**src/rtl/spi_slave_if.sv**
```systemverilog
// User-side port bundle of the SPI slave: TX holding-buffer handshake, RX word
// delivery and status pulses.
// Handshake: tx_data is written into the holding buffer on a clk edge where
// tx_valid && tx_ready; tx_valid may be held high and tx_data must be stable while
// tx_valid is high. RX has no ready: rx_data must be captured in the rx_valid cycle.
interface spi_slave_if #(
    parameter int DATA_WIDTH = 8
);
    logic [DATA_WIDTH-1:0] tx_data;
    logic                  tx_valid;
    logic                  tx_ready;
    logic [DATA_WIDTH-1:0] rx_data;
    logic                  rx_valid;
    logic                  tx_underrun;
    logic                  frame_err;
    logic                  busy;

    modport slave (
        input  tx_data, tx_valid,
        output tx_ready, rx_data, rx_valid, tx_underrun, frame_err, busy
    );

    modport master (
        output tx_data, tx_valid,
        input  tx_ready, rx_data, rx_valid, tx_underrun, frame_err, busy
    );
endinterface

```
**src/rtl/spi_slave.sv**
```systemverilog
// SPI peripheral: oversamples sclk/ss_n/mosi in the clk domain, shifts MSB-first
// words both ways and refills its shifter from a one-word TX holding buffer.
module spi_slave #(
    parameter logic [1:0] SPI_MODE    = 2'd0,
    parameter int         DATA_WIDTH  = 8,
    parameter int         SYNC_STAGES = 2
) (
    input  logic        clk,
    input  logic        rst_n,
    input  logic        sclk_i,
    input  logic        ss_n_i,
    input  logic        mosi_i,
    output logic        miso_o,
    output logic        miso_oe_o,
    output logic        dbg_state_o,
    spi_slave_if.slave  usr
);
    localparam logic CPOL  = SPI_MODE[1];
    localparam logic CPHA  = SPI_MODE[0];
    localparam int   CNT_W = $clog2(DATA_WIDTH);
    localparam logic [CNT_W-1:0] LAST_BIT = CNT_W'(DATA_WIDTH - 1);

    typedef enum logic [0:0] {
        ST_IDLE   = 1'b0,
        ST_ACTIVE = 1'b1
    } state_t;

    state_t                  state_q, state_d;
    logic [SYNC_STAGES-1:0]  sclk_sync_q, sclk_sync_d;
    logic [SYNC_STAGES-1:0]  ss_sync_q, ss_sync_d;
    logic [SYNC_STAGES-1:0]  mosi_sync_q, mosi_sync_d;
    logic                    sclk_prev_q, sclk_prev_d;
    logic                    primed_q, primed_d;
    logic                    armed_q, armed_d;
    logic [CNT_W-1:0]        bit_cnt_q, bit_cnt_d;
    logic [DATA_WIDTH-1:0]   rx_sh_q, rx_sh_d;
    logic [DATA_WIDTH-1:0]   rx_data_q, rx_data_d;
    logic                    rx_valid_q, rx_valid_d;
    logic [DATA_WIDTH-1:0]   tx_sh_q, tx_sh_d;
    logic [DATA_WIDTH-1:0]   buf_q, buf_d;
    logic                    buf_full_q, buf_full_d;
    logic                    underrun_q, underrun_d;
    logic                    frame_err_q, frame_err_d;

    logic sclk_s, ss_s, mosi_s;
    logic sclk_rise, sclk_fall, sample_edge, shift_edge;
    logic load;

    assign sclk_s      = sclk_sync_q[SYNC_STAGES-1];
    assign ss_s        = ss_sync_q[SYNC_STAGES-1];
    assign mosi_s      = mosi_sync_q[SYNC_STAGES-1];
    assign sclk_rise   = sclk_s & ~sclk_prev_q;
    assign sclk_fall   = ~sclk_s & sclk_prev_q;
    assign sample_edge = (CPOL == CPHA) ? sclk_rise : sclk_fall;
    assign shift_edge  = (CPOL == CPHA) ? sclk_fall : sclk_rise;

    always_ff @(posedge clk or negedge rst_n) begin
        if (!rst_n) begin
            state_q     <= ST_IDLE;
            sclk_sync_q <= {SYNC_STAGES{CPOL}};
            ss_sync_q   <= {SYNC_STAGES{1'b1}};
            mosi_sync_q <= '0;
            sclk_prev_q <= CPOL;
            primed_q    <= 1'b0;
            armed_q     <= 1'b0;
            bit_cnt_q   <= '0;
            rx_sh_q     <= '0;
            rx_data_q   <= '0;
            rx_valid_q  <= 1'b0;
            tx_sh_q     <= '0;
            buf_q       <= '0;
            buf_full_q  <= 1'b0;
            underrun_q  <= 1'b0;
            frame_err_q <= 1'b0;
        end else begin
            state_q     <= state_d;
            sclk_sync_q <= sclk_sync_d;
            ss_sync_q   <= ss_sync_d;
            mosi_sync_q <= mosi_sync_d;
            sclk_prev_q <= sclk_prev_d;
            primed_q    <= primed_d;
            armed_q     <= armed_d;
            bit_cnt_q   <= bit_cnt_d;
            rx_sh_q     <= rx_sh_d;
            rx_data_q   <= rx_data_d;
            rx_valid_q  <= rx_valid_d;
            tx_sh_q     <= tx_sh_d;
            buf_q       <= buf_d;
            buf_full_q  <= buf_full_d;
            underrun_q  <= underrun_d;
            frame_err_q <= frame_err_d;
        end
    end

    always_comb begin
        state_d     = state_q;
        sclk_sync_d = {sclk_sync_q[SYNC_STAGES-2:0], sclk_i};
        ss_sync_d   = {ss_sync_q[SYNC_STAGES-2:0], ss_n_i};
        mosi_sync_d = {mosi_sync_q[SYNC_STAGES-2:0], mosi_i};
        sclk_prev_d = sclk_s;
        primed_d    = 1'b1;
        // Only a genuinely observed high ss_n arms frame entry, so a reset taken
        // with ss_n held low does not fake a fresh select.
        armed_d     = armed_q | (primed_q & ss_sync_q[0]);
        bit_cnt_d   = bit_cnt_q;
        rx_sh_d     = rx_sh_q;
        rx_data_d   = rx_data_q;
        rx_valid_d  = 1'b0;
        tx_sh_d     = tx_sh_q;
        buf_d       = buf_q;
        buf_full_d  = buf_full_q;
        underrun_d  = 1'b0;
        frame_err_d = 1'b0;
        load        = 1'b0;

        case (state_q)
            ST_IDLE: begin
                if (armed_q && !ss_s) begin
                    state_d   = ST_ACTIVE;
                    bit_cnt_d = '0;
                    load      = ~CPHA;
                end
            end
            ST_ACTIVE: begin
                if (ss_s) begin
                    state_d     = ST_IDLE;
                    bit_cnt_d   = '0;
                    rx_sh_d     = '0;
                    frame_err_d = (bit_cnt_q != '0);
                end else if (sample_edge) begin
                    rx_sh_d = {rx_sh_q[DATA_WIDTH-2:0], mosi_s};
                    if (bit_cnt_q == LAST_BIT) begin
                        bit_cnt_d  = '0;
                        rx_data_d  = {rx_sh_q[DATA_WIDTH-2:0], mosi_s};
                        rx_valid_d = 1'b1;
                    end else begin
                        bit_cnt_d = bit_cnt_q + CNT_W'(1);
                    end
                end else if (shift_edge) begin
                    // A shift edge at bit 0 opens a new word in both phases.
                    if (bit_cnt_q == '0) begin
                        load = 1'b1;
                    end else begin
                        tx_sh_d = {tx_sh_q[DATA_WIDTH-2:0], 1'b0};
                    end
                end
            end
            default: state_d = ST_IDLE;
        endcase

        if (load) begin
            if (buf_full_q) begin
                tx_sh_d    = buf_q;
                buf_full_d = 1'b0;
            end else begin
                tx_sh_d    = '0;
                underrun_d = 1'b1;
            end
        end

        // Write is judged on the pre-load buffer state: no bypass into tx_sh.
        if (usr.tx_valid && !buf_full_q) begin
            buf_d      = usr.tx_data;
            buf_full_d = 1'b1;
        end
    end

    assign miso_o          = (state_q == ST_ACTIVE) & tx_sh_q[DATA_WIDTH-1];
    assign miso_oe_o       = (state_q == ST_ACTIVE);
    assign dbg_state_o     = (state_q == ST_ACTIVE);
    assign usr.tx_ready    = ~buf_full_q;
    assign usr.rx_data     = rx_data_q;
    assign usr.rx_valid    = rx_valid_q;
    assign usr.tx_underrun = underrun_q;
    assign usr.frame_err   = frame_err_q;
    assign usr.busy        = ~ss_s;
endmodule

```
**src/flat_wrapper.sv**
```systemverilog
// flat-port wrapper written by rule: the top's interface ports become plain ports
module spi_slave_flat 
#(
    parameter logic [1:0] SPI_MODE    = 2'd0,
    parameter int         DATA_WIDTH  = 8,
    parameter int         SYNC_STAGES = 2
)
  (clk, rst_n, sclk_i, ss_n_i, mosi_i, miso_o, miso_oe_o, dbg_state_o, usr_tx_data, usr_tx_valid, usr_tx_ready, usr_rx_data, usr_rx_valid, usr_tx_underrun, usr_frame_err, usr_busy);
  spi_slave_if #(.DATA_WIDTH(DATA_WIDTH)) usr_i ();
  input  logic clk;
  input  logic rst_n;
  input  logic sclk_i;
  input  logic ss_n_i;
  input  logic mosi_i;
  output logic miso_o;
  output logic miso_oe_o;
  output logic dbg_state_o;
  input wire logic [$bits(usr_i.tx_data)-1:0] usr_tx_data;
  input wire logic [$bits(usr_i.tx_valid)-1:0] usr_tx_valid;
  output wire logic [$bits(usr_i.tx_ready)-1:0] usr_tx_ready;
  output wire logic [$bits(usr_i.rx_data)-1:0] usr_rx_data;
  output wire logic [$bits(usr_i.rx_valid)-1:0] usr_rx_valid;
  output wire logic [$bits(usr_i.tx_underrun)-1:0] usr_tx_underrun;
  output wire logic [$bits(usr_i.frame_err)-1:0] usr_frame_err;
  output wire logic [$bits(usr_i.busy)-1:0] usr_busy;
  assign usr_i.tx_data = usr_tx_data;
  assign usr_i.tx_valid = usr_tx_valid;
  assign usr_tx_ready = usr_i.tx_ready;
  assign usr_rx_data = usr_i.rx_data;
  assign usr_rx_valid = usr_i.rx_valid;
  assign usr_tx_underrun = usr_i.tx_underrun;
  assign usr_frame_err = usr_i.frame_err;
  assign usr_busy = usr_i.busy;
  spi_slave #(.SPI_MODE(SPI_MODE), .DATA_WIDTH(DATA_WIDTH), .SYNC_STAGES(SYNC_STAGES)) u_core (.clk(clk), .rst_n(rst_n), .sclk_i(sclk_i), .ss_n_i(ss_n_i), .mosi_i(mosi_i), .miso_o(miso_o), .miso_oe_o(miso_oe_o), .dbg_state_o(dbg_state_o), .usr(usr_i));
endmodule
```
**config.mk**
```make
export PLATFORM = asap7
export DESIGN_NAME = spi_slave_flat
export DESIGN_NICKNAME = d
export VERILOG_FILES = /design/src/rtl/spi_slave_if.sv /design/src/rtl/spi_slave.sv /design/src/flat_wrapper.sv
export SDC_FILE = /design/constraint.sdc
export NUM_CORES = 1
export LEC_CHECK = 0
export ABC_AREA = 0
export BUFFER_PORTS_ARGS = -buffer_cell BUFx2_ASAP7_75t_R
export CAP_MARGIN = 20
export CORE_MARGIN = 2
export CORE_UTILIZATION = 55
export CORNER = WC
export DETAILED_ROUTE_END_ITERATION = 10
export PLACE_DENSITY = 0.87
export SETUP_SLACK_MARGIN = 50.0
export SLEW_MARGIN = 20
export SYNTH_ARGS = -nofsm -noshare
export SYNTH_HDL_FRONTEND = slang
export SYNTH_SLANG_ARGS = --single-unit
```
**constraint.sdc**
```tcl
# times in ps, capacitances in fF
create_clock -name clk -period 370 [get_ports clk]
set_input_delay 0 -clock clk [delete_from_list [all_inputs] [get_ports clk]]
set_output_delay 0 -clock clk [all_outputs]
set_load 10 [all_outputs]
```
== After elaboration in Yosys (flattened, before gate mapping) ==
Index checks and enable logic that the tools add are counted.
Cells by class
  add/sub/neg operators: 1
  reductions and logical operators: 14
  mux-type cells: 32
  bitwise operators: 10
  equal/unequal tests: 6
Operators with widths (number)
  2-to-1 mux 8 bit: 7
  2-to-1 mux 1 bit: 16
  2-to-1 mux 7 bit: 2
  2-to-1 mux 3 bit: 4
  nonzero test 2 bit: 4
  one-hot mux 3 bit (2 select lines): 1
  inverter 1 bit: 5
  AND reduction 5 bit: 1
  bitwise AND 1 bit: 4
  inequality test 2 x 1 -> 1 bit (second input constant): 2
  inequality test 2 bit (second input constant): 2
  one-hot mux 1 bit (2 select lines): 2
  AND reduction 2 bit: 2
  AND reduction 4 bit: 1
  adder 3 x 1 -> 3 bit (second input constant): 1
  equality test 3 bit (second input constant): 1
  logical NOT 3 bit: 1
  inequality test 3 bit (second input constant): 1
  nonzero test 3 bit: 1
  logical AND 1 bit: 2
  logical NOT 1 bit: 2
  bitwise OR 1 bit: 1
Storage, ports and cells
  input bits: 14
  output and inout port bits: 16
  word-level logic and storage cells: 79
  flip-flop bits (word level): 48

== Logic depth before layout (Yosys ltp) ==
Gate-level depths: netlist of the first run.
  depth after elaboration: 8
  mapped depth: 6
  mapped depth without buffers: 4

== Worst setup path before layout of the first run ==
OpenSTA, ideal clock, no wires.
  kind: reg-to-reg
  start: register u_core.ss_sync_q[1]
  end: register u_core.tx_sh_q[2]
  library setup time: 34.8 ps
  path slack: -64.2 ps
  buffers on the path: 3
  data arrival time: 399.4 ps
  period minus slack after synthesis: 434.2 ps
  required time: 335.2 ps
  cell stages (with the launch flop): 7
  cell sequence: DFFASRHQNx1 BUFx6f AO33x2 BUFx6f BUFx12f AND3x1 OA31x2
Between the ends
  cells in the longest elaborated chain, start to end: 6
  elaborated cells between the ends (all ways): 12
  classes of those cells: eq/ne: 3; mux: 4; reduce/logical: 5
RTL lines
  start, declared: RTL line spi_slave.sv:30  | logic [SYNC_STAGES-1:0] ss_sync_q, ss_sync_d;
  start signal, assigned: RTL line spi_slave.sv:61  | ss_sync_q <= {SYNC_STAGES{1'b1}};
  start signal, assigned: RTL line spi_slave.sv:78  | ss_sync_q <= ss_sync_d;
  logical NOT 1 bit: RTL line spi_slave.sv:118  | if (armed_q && !ss_s) begin
  logical AND 1 bit: RTL line spi_slave.sv:118
  2-to-1 mux 1 bit: RTL line spi_slave.sv:118
  one-hot mux 1 bit (2 select lines): RTL line spi_slave.sv:116  | case (state_q)
  inequality test 2 bit (no line) (tied with other cells)
  AND reduction 5 bit (no line)
  end signal, assigned: RTL line spi_slave.sv:87  | tx_sh_q <= tx_sh_d;
  end, declared: RTL line spi_slave.sv:39  | logic [DATA_WIDTH-1:0] tx_sh_q, tx_sh_d;
Parallel ways exist; a longest one is shown, timed or not.
A chain may end at the register's enable or synchronous reset.

== Worst setup path after layout of the first run ==
  start: register u_core.state_q, in the netlist u_core.dbg_state_o
  end: register u_core.tx_sh_q[7]
Between the ends
  cells in the longest elaborated chain, start to end: 4
  elaborated cells between the ends (all ways): 9
  classes of those cells: eq/ne: 3; mux: 2; bitwise: 1; reduce/logical: 3
RTL lines
  start, declared: RTL line spi_slave.sv:28  | state_t state_q, state_d;
  start signal, assigned: RTL line spi_slave.sv:76  | state_q <= state_d;
  inverter 1 bit: RTL line spi_slave.sv:116
  one-hot mux 1 bit (2 select lines): RTL line spi_slave.sv:116
  inequality test 2 bit (no line) (tied with other cells)
  AND reduction 5 bit (no line)
Parallel ways exist; a longest one is shown, timed or not.

==> metrics, run 1 <==
Power per Cell Area 5982 nW/um2; peak supply drop 1.718 mV; commonest non-fill, non-tap cell in the layout BUFx2; Synth-to-Final Area Change 38.07%; H-tree levels 2; DRT iter0 DRCs 99; first-pass detailed-route iteration total 2; crit path max fanout 8; element type at the critical path end register; Fin Hold WS 5.505 ps; Vias/cell 6.307; largest net degree at the start of global routing 32; core area 55.51 um2; synthesized netlist cell count 201; DP HPWL 406.5 um; Leak 433.4 nW; async set-reset flop share out of synthesis 100.0%; CTS tree done; clock tree buffer depth 2; status complete, no violations; Top Ports 30; unrepaired setup endpoints after global routing true; Rel. slew slack 34.42%; adder-cell share of the synthesized area 0%; syn_area_per_cell 0.1608 um2; port bufs 29; RD Place Congestion 0.5192; Yosys warnings 1; clock-pin slew on the worst setup and hold paths 64 ps; register bit total from synthesis 48; sequential share of the synthesized area 56.29%; Pins Over Slew Limit 0; Max Clock Freq 2.746 GHz; GR Overflow Total 0; total power 0.2670 mW; Die Width 11.67 um; Worst Clk Skew 8.395 ps; most frequent cells in the layout BUFx2 (83), TIEHIx1 (49), DFFASRHQNx1 (48); diode count 0; first-pass GRT wire length 1178 um; flop-to-flop setup slack 6 ps; CP Launch Type register; Final Util 80.40%; antenna viol nets, final 0; initial core utilization 58.24%; capturing point of the worst reg2reg path u_core.tx_sh_q[7]; post-layout min period 364.1 ps; wire length per cell 1.894 um; die height 11.67 um; final setup fails 0; root buf cell BUFx2; Rows 27; predominant post-synthesis flop cell DFFASRHQNx1; Worst Path Arrival 422 ps; DRC Markers 0; vias 2510; pre-CTS WS 14.36 ps; drt total wl 754 um; R2R depth 4; Worst Tran Pin Value 209.8 ps; max_cap viols 0; final count of hold timing violations 0; launching point of the worst reg2reg path u_core.dbg_state_o; worst skew pair latency 84 ps; worst min path class in2async; Post-Syn Area 32.32 um2; clk sinks 48; Tcrit/Tclk final 98.41%; vias in the first global route 2276; XOR/XNOR share of the synthesized area 0%; largest family of logic cells by synthesized area compound AO/OA/AOI/OAI gates; Die Area 136.1 um2; Tot GR Track Use 6.796%; Simple-Gate Fraction of Synth Area 14.66%; Compound-Gate Fraction of Synth Area 19.35%; Unique masters post-synth 28; WS Path Type reg2reg; share of cells above drive strength 1 38.66%; Final WS setup 5.865 ps; Num CTS Buffers 5; Layout Nets 357; Critical Path RT 428 ps; Setup TNS 0 ps
## critical path, stage by stage (launching register included)
cell         delay [ps]
DFFASRHQNx1         130
BUFx2                46
AO22x2               53
NAND2x2              49
OA31x2               59
## how the worst max path moves through the flow
stage                     depth (start not counted)  slack [ps]               endpoint           startpoint
after global routing                              4           2      u_core.tx_sh_q[7]   u_core.dbg_state_o
after CTS                                         4          22      u_core.tx_sh_q[7]   u_core.dbg_state_o
after global placement                            4          20  u_core.usr.rx_data[0]   u_core.dbg_state_o
final                                             4           6      u_core.tx_sh_q[7]   u_core.dbg_state_o
after floorplan                                   6         -64      u_core.tx_sh_q[2]  u_core.ss_sync_q[1]
after detailed placement                          4          14  u_core.usr.rx_data[5]   u_core.dbg_state_o
## per-layer routing
layer  routed length (um)  global-route usage (%)  vias to the layer above
M1                      -                       -                      904
M2                    238                   12.93                     1388
M3                    412                   15.46                      198
M4                     87                   2.759                       20
M5                     16                   1.568                        0
M6                      0                       0                        0
M7                      0                       0                        -
## power breakdown
group          switching (mW)  leakage (nW)  internal, mW
Sequential            0.00851           104         0.105
Combinational          0.0417           313        0.0388
Clock                  0.0363          16.5        0.0358
## cell families (layout without fill, tap and decap cells)
kind of cell / Yosys count / count (layout)
AO/OA/AOI/OAI: 52 / 53
buffers and inverters: 51 / 143
AND/OR/NAND/NOR: 49 / 51
flip-flops: 48 / 48
other: 1 / 49
## synthesized netlist by cell type, types with 2 or more instances
cell	number	area share (%)
OA31x2	7	4.7
AND5x1	2	0.72
OAI22x1	7	3.2
NAND2x1	11	3.0
OAI21x1	2	0.72
OR3x1	2	0.54
AOI21x1	2	0.72
INVx1	38	5.1
NOR2x1	10	2.7
OA21x2	11	3.5
DFFASRHQNx1	48	56
AND4x1	2	0.63
OR4x1	2	0.63
AO21x1	21	5.7
BUFx6f	4	1.8
BUFx2	5	1.1
AND3x1	16	4.3
## per-stage QoR
| stage | cell area (um2) | instances |
|---|---|---|
| after global routing | 44.63 | 398 |
| after floorplan | 34.50 | 249 |
| after CTS | 44.13 | 396 |
| final | 44.63 | 398 |
| after global placement | 37.82 | 333 |
| after detailed placement | 37.82 | 333 |
## cell type report
class / count / area (um2)
Inverter: 40 / 1.808
Sequential cell: 48 / 18.20
Tie cell: 49 / 2.143
Timing Repair Buffer: 95 / 7.932
Tap cell: 54 / 1.575
Clock buffer: 8 / 0.9477
Multi-Input combinational cell: 104 / 12.03
Fill cell: 217 / 10.88
## timing repair
| action | CTS | global route |
|---|---|---|
| hold buffers | 47 | 0 |
| endpoints found under the hold margin | 45 | 0 |
| endpoints found under the setup margin | 31 | 39 |
| gates resized for setup | 26 | 6 |
| pin swaps | 3 | 7 |
| gates cloned | 2 | 1 |
| setup buffers | 6 | 1 |
## sequential cells by signal, summed over array words and instances, names as in the netlist, 2 cells and up
signal	cells
u_core.rx_sh_q	7
u_core.tx_sh_q	8
u_core.ss_sync_q	2
u_core.bit_cnt_q	3
u_core.usr.rx_data	8
u_core.sclk_sync_q	2
u_core.buf_q	8
u_core.mosi_sync_q	2
(Power assumes the default switching activity.)
==> inputs of run 2 (changes only) <==
--- a/config.mk
+++ b/config.mk
@@ -5,14 +5,15 @@
 export SDC_FILE = /design/constraint.sdc
 export NUM_CORES = 1
 export LEC_CHECK = 0
-export ABC_AREA = 0
+export ABC_AREA = 1
 export BUFFER_PORTS_ARGS = -buffer_cell BUFx2_ASAP7_75t_R
 export CAP_MARGIN = 20
 export CORE_MARGIN = 2
-export CORE_UTILIZATION = 55
+export CORE_UTILIZATION = 60
 export CORNER = WC
+export CTS_BUF_LIST = BUFx4_ASAP7_75t_R BUFx8_ASAP7_75t_R
 export DETAILED_ROUTE_END_ITERATION = 10
-export PLACE_DENSITY = 0.87
+export PLACE_DENSITY = 0.93
 export SETUP_SLACK_MARGIN = 50.0
 export SLEW_MARGIN = 20
 export SYNTH_ARGS = -nofsm -noshare
==> run 2 against run 1 <==
Net effect: the run now ends with negative setup slack unresolved; combinational power increased by 130%; worst hold slack better by 12 ps; clock skew shrank 2.2 ps; wire length up 28%; critical path type unchanged; largest cell class unchanged; largest power group is now combinational logic.
==> metrics, run 2 <==
status finished, violations left; failing checks negative setup slack; CP Launch Type register; final setup fails 7; post-layout min period 381.3 ps; Layout Nets 385; antenna viol nets, final 0; vias in the first global route 2455; final count of hold timing violations 0; syn_area_per_cell 0.1586 um2; Worst Clk Skew 6.229 ps; worst skew pair latency 85 ps; top cell type's share of synthesized area 55.15%; Vias/cell 6.422; total power 0.3992 mW; max_cap viols 0; CTS tree done; Unique masters post-synth 22; Die Width 11.42 um; CP most frequent cell BUFx6f; most frequent cells in the layout BUFx2 (89), TIEHIx1 (49), DFFASRHQNx1 (48); Power per Cell Area 8430 nW/um2; async set-reset flop share out of synthesis 100.0%; largest net degree at the start of global routing 26; Num CTS Buffers 5; switching pwr 0.1680 mW; Rows 26; clk sinks 48; unrepaired setup endpoints after global routing true; Setup TNS -33.41 ps; crit-path cells BUFx3, BUFx6f, INVx5, NAND2x2, NOR2x2, BUFx6f, OR3x1, OAI21x1; commonest non-fill, non-tap cell in the layout BUFx2; core area 51.55 um2; worst min path class in2async; first-pass detailed-route iteration total 4; Leak 505.3 nW; switching share of power 42.09%; Final WS setup -11.30 ps; DRT iter0 DRCs 103; vias 2723; register bit total from synthesis 48; clock-pin slew on the worst setup and hold paths 44 ps; Area contributors post-synth DFFASRHQNx1 (55%), OAI21x1 (8.1%), NOR2x1 (6.4%); predominant post-synthesis flop cell DFFASRHQNx1; count leader, synth DFFASRHQNx1; Simple-Gate Fraction of Synth Area 18.96%; Synth-to-Final Area Change 43.52%; diode count 0; root buf cell BUFx4; Max Clock Freq 2.623 GHz; Critical Path RT 424 ps; GR Overflow Total 0; share of cells above drive strength 1 41.40%; Int Pwr 0.2307 mW; WS Path Type reg2reg; clock tree buffer depth 2; flop-to-flop setup slack -11 ps; Worst Path Arrival 435 ps; peak supply drop 2.890 mV; FILL cells 124; slowest stage cell, crit path DFFASRHQNx1; Post-Syn Area 33.00 um2; adder-cell share of the synthesized area 0%; Die Area 130.3 um2; Yosys top cell by area DFFASRHQNx1; Commonest cells post-synth DFFASRHQNx1 (48), INVx1 (33), NOR2x1 (24), OAI21x1 (23), NAND2x1 (18); Worst Tran Pin Value 161.2 ps; Yosys warnings 1; largest family of logic cells by synthesized area simple AND/OR/NAND/NOR gates; drt total wl 966 um; initial core utilization 64.00%; synthesized netlist cell count 208; RD Place Congestion 0.5386; Rel. slew slack 49.62%; clock power share 15.5%; Top Ports 30; crit path max fanout 7; DRC Markers 0; delay of the slowest critical-path stage 99 ps; Compound-Gate Fraction of Synth Area 17.68%; sequential share of the synthesized area 55.15%; Pins Over Slew Limit 0; element type at the critical path end register; Tcrit/Tclk final 103.1%; XOR/XNOR share of the synthesized area 0.4861%; Tot GR Track Use 7.466%; Logic pwr share 47.3%; Seq pwr share 37.2%; die height 11.42 um; H-tree levels 2; DP HPWL 433.6 um; port bufs 29; wire length per cell 2.278 um; first-pass GRT wire length 1271 um
run 2: cell types whose count changed in the layout (fill, tap and decap cells not counted), sizes merged, moves of 3 or more:
cell / change
NOR2: +17
BUF: +17
OAI21: +21
NAND2: +9
NAND3: +3
OR3: +8
OA21: -5
AND3: -14
AND5: -5
AO21: -13
OA31: -7
AOI21: +5
run 2: path summary, 6_finish.rpt:
path,start,cells after the start,end
min in group clk,usr_tx_data[3],5,u_core.buf_q[3]
max reg2reg,u_core.dbg_state_o,8,u_core.tx_sh_q[5]
max in group asynchronous,rst_n,5,u_core.ss_sync_q[1]
min,rst_n,5,u_core.rx_sh_q[4]
max,u_core.dbg_state_o,8,u_core.tx_sh_q[5]
min reg2reg,u_core.mosi_sync_q[0],1,u_core.mosi_sync_q[1]
run 2: cell families after synthesis:
kind of cell           after synthesis
buffers and inverters               42
AND/OR/NAND/NOR                     65
XOR/XNOR                             1
other                                1
flip-flops                          48
AO/OA/AOI/OAI                       51
run 2: critical path, delay by kind of cell, from the launching register on:
kind | cells | cell delay, ps
simple gates | 3 | 107
compound gates | 1 | 18
buf+inv | 4 | 123
flops | 1 | 99
run 2: per-layer routing:
metal	vias up	GRT usage, %	routed length [um]
M7	-	0	0
M6	0	0	0
M3	300	16.08	526
M1	929	-	-
M2	1452	15.34	263
M5	0	1.838	33
M4	42	2.866	142
run 2: cell type report:
type,count,area [um2],area share (%)
flip-flops and latches,48,18.20,38.42
multi-input cells,117,13.08,27.62
repair buffers,115,10.05,21.21
tie cells,49,2.143,4.526
inverters,35,1.648,3.479
well taps,52,1.516,3.202
clock buffers,5,0.5103,1.078
clock inverters,3,0.2187,0.4618
run 2: power by group through the flow:
stage	logic (mW)	clock network, mW	registers (mW)
CTS	0.166	0.0598	0.145
detailed placement	0.138	0	0.149
floorplan	0.112	0	0.153
global route	0.194	0.0643	0.150
finish	0.189	0.0617	0.149
global placement	0.135	0	0.149
run 2: what timing repair did:
action / CTS / global route
resized for setup: 28 / 19
setup buffers: 23 / 3
endpoints found under the setup margin: 31 / 36
hold buffers: 43 / 0
pin swaps: 22 / 14
hold endpoints to repair: 35 / 0
run 2: through the flow:
stage          util [%]  setup WS (ps)  hold slack, ps  instance area (um2)  std cells
2_1_floorplan         -         -108.4          -42.84                35.41        256
3_3_place_gp      76.64          10.21           6.728                39.51        347
3_5_place_dp      76.64          1.904           7.206                39.51        347
4_1_cts           89.88          20.66           14.77                46.34        421
5_1_grt           91.86         -14.59           18.35                47.36        424
6_report          91.86         -11.30           17.68                47.36        424
==> inputs of run 3 (changes only) <==
--- a/config.mk
+++ b/config.mk
@@ -9,12 +9,13 @@
 export BUFFER_PORTS_ARGS = -buffer_cell BUFx2_ASAP7_75t_R
 export CAP_MARGIN = 20
 export CORE_MARGIN = 2
-export CORE_UTILIZATION = 60
+export CORE_UTILIZATION = 64
 export CORNER = WC
 export CTS_BUF_LIST = BUFx4_ASAP7_75t_R BUFx8_ASAP7_75t_R
 export DETAILED_ROUTE_END_ITERATION = 10
-export PLACE_DENSITY = 0.93
+export PLACE_DENSITY = 0.95
 export SETUP_SLACK_MARGIN = 50.0
+export SKIP_CTS_REPAIR_TIMING = 1
 export SLEW_MARGIN = 20
 export SYNTH_ARGS = -nofsm -noshare
 export SYNTH_HDL_FRONTEND = slang
==> constraint.sdc (replaced) <==
# times in ps, capacitances in fF
create_clock -name clk -period 485 [get_ports clk]
set_input_delay 0 -clock clk [delete_from_list [all_inputs] [get_ports clk]]
set_output_delay 0 -clock clk [all_outputs]
set_load 10 [all_outputs]
==> run 3 against run 2 <==
Net effect: the flow now finishes without violations; global-route usage decreased by 2.2 points; maximum frequency shrank 8.4%; design area is 10% lower; sequential power shrank 24%; largest cell class unchanged; critical path type unchanged.
==> metrics, run 3 (synthesis results as in run 2) <==
status complete, no violations; wire length per cell 1.601 um; max_cap viols 0; launching point of the worst reg2reg path u_core.dbg_state_o; GR Util M3 10.08%; drt total wl 621 um; DRT iter0 DRCs 48; Tcrit/Tclk final 85.85%; final setup fails 0; Rows 26; port bufs 29; clock-pin slew on the worst setup and hold paths 40 ps; final count of hold timing violations 0; Max Clock Freq 2.402 GHz; vias in the first global route 1852; root buf cell BUFx4; Power per Cell Area 6599 nW/um2; hold path depth 4; clk sinks 48; final instance area 42.40 um2; CTS tree done; worst skew pair latency 84 ps; Worst Path Arrival 472 ps; Tot GR Track Use 5.259%; CP Launch Type register; hold_sp usr_tx_valid; antenna viol nets, final 0; first-pass GRT wire length 854 um; most frequent cells in the layout BUFx2 (78), TIEHIx1 (49), DFFASRHQNx1 (48); Die Width 11.18 um; WS Path Type reg2reg; Leak 386.9 nW; Die Area 125.0 um2; GR Util M4 2.903%; post-layout min period 416.4 ps; die height 11.18 um; Pins Over Slew Limit 0; flop-to-flop setup slack 69 ps; H-tree levels 2; share of cells above drive strength 1 30.95%; sink of the worst hold path u_core.buf_full_q; worst min path class in2reg; Layout Nets 349; peak supply drop 1.766 mV; commonest non-fill, non-tap cell in the layout BUFx2; first-pass detailed-route iteration total 2; Rel. slew slack 45.82%; Vias/cell 5.892; Num CTS Buffers 5; Placement Cell Area 38.26 um2; R2R depth 6; Synth-to-Final Area Change 28.50%; core area 50.04 um2; RD Place Congestion 0.5235; busiest layer in global routing M2; clock tree buffer depth 2; Top Ports 30; Worst Tran Pin Value 173.4 ps; element type at the critical path end register; M2 usage 11.30%; DP HPWL 396.5 um; Worst Clk Skew 6.708 ps; crit path max fanout 8; largest net degree at the start of global routing 30; Setup TNS 0 ps; GR Overflow Total 0; diode count 0; capturing point of the worst reg2reg path u_core.tx_sh_q[4]; Critical Path RT 541 ps; unrepaired setup endpoints after global routing false; initial core utilization 65.94%; DRC Markers 0; vias 2286
-- run 3: cell count changes in the layout (fill, tap and decap cells not counted), moves of 2 or more --
cell	previous run	this run
NAND2x2	11	3
INVx3	4	1
NAND2x1	10	18
NOR2x1	21	24
BUFx2	89	78
NOR2x2	6	3
BUFx8	0	2
INVx1	31	33
BUFx3	8	1
BUFx6f	16	0
BUFx12f	2	0
-- run 3: layer usage --
layer | wire length, um | vias to the layer above | share of wire (%)
M7 | 0 | - | 0
M2 | 191 | 1250 | 31
M5 | 14 | 0 | 2.3
M4 | 82 | 18 | 13
M1 | - | 858 | -
M6 | 0 | 0 | 0
M3 | 334 | 160 | 54
-- run 3: power by group --
group	total (mW)	switching [mW]	internal, mW
clock	0.0545	0.0284	0.0261
sequential	0.113	0.0153	0.0977
combinational	0.112	0.0672	0.0447
total	0.280	0.111	0.168
-- run 3: worst max-delay path by stage --
stage                                   start                    end  slack, ps
after floorplan           u_core.ss_sync_q[1]  u_core.usr.rx_data[7]          5
after global placement     u_core.dbg_state_o      u_core.tx_sh_q[1]         88
after detailed placement   u_core.dbg_state_o      u_core.tx_sh_q[3]         76
after CTS                  u_core.dbg_state_o      u_core.tx_sh_q[4]         70
after global routing       u_core.dbg_state_o      u_core.tx_sh_q[1]         55
final                      u_core.dbg_state_o      u_core.tx_sh_q[4]         69
-- run 3: worst max-delay path: stages, from the launching register on --
cell and delay, ps:
DFFASRHQNx1 140, INVx4 25, NAND2x1 49, NOR2x2 54, NAND2x1 66, AOI21x1 31, OAI21x1 22
-- run 3: cell type report --
| cell class | count | area, um2 |
|---|---|---|
| Inverter | 35 | 1.589 |
| Fill cell | 196 | 7.640 |
| Tap cell | 52 | 1.516 |
| Timing Repair Buffer | 79 | 5.774 |
| Clock inverter | 1 | 0.07290 |
| Sequential cell | 48 | 18.20 |
| Multi-Input combinational cell | 117 | 12.25 |
| Clock buffer | 7 | 0.8602 |
| Tie cell | 49 | 2.143 |
-- run 3: per-stage QoR --
stage | util (%) | hold WS [ps] | worst slack [ps] | power [mW] | instances
detailed placement | 76.46 | 6.918 | 75.91 | 0.2113 | 336
global route | 84.73 | 13.28 | 54.55 | 0.2879 | 388
global placement | 76.46 | 6.822 | 87.64 | 0.2097 | 336
finish | 84.73 | 12.28 | 68.65 | 0.2798 | 388
CTS | 78.32 | -89.01 | 69.85 | 0.2637 | 344
floorplan | - | -42.84 | 5.012 | 0.1989 | 256
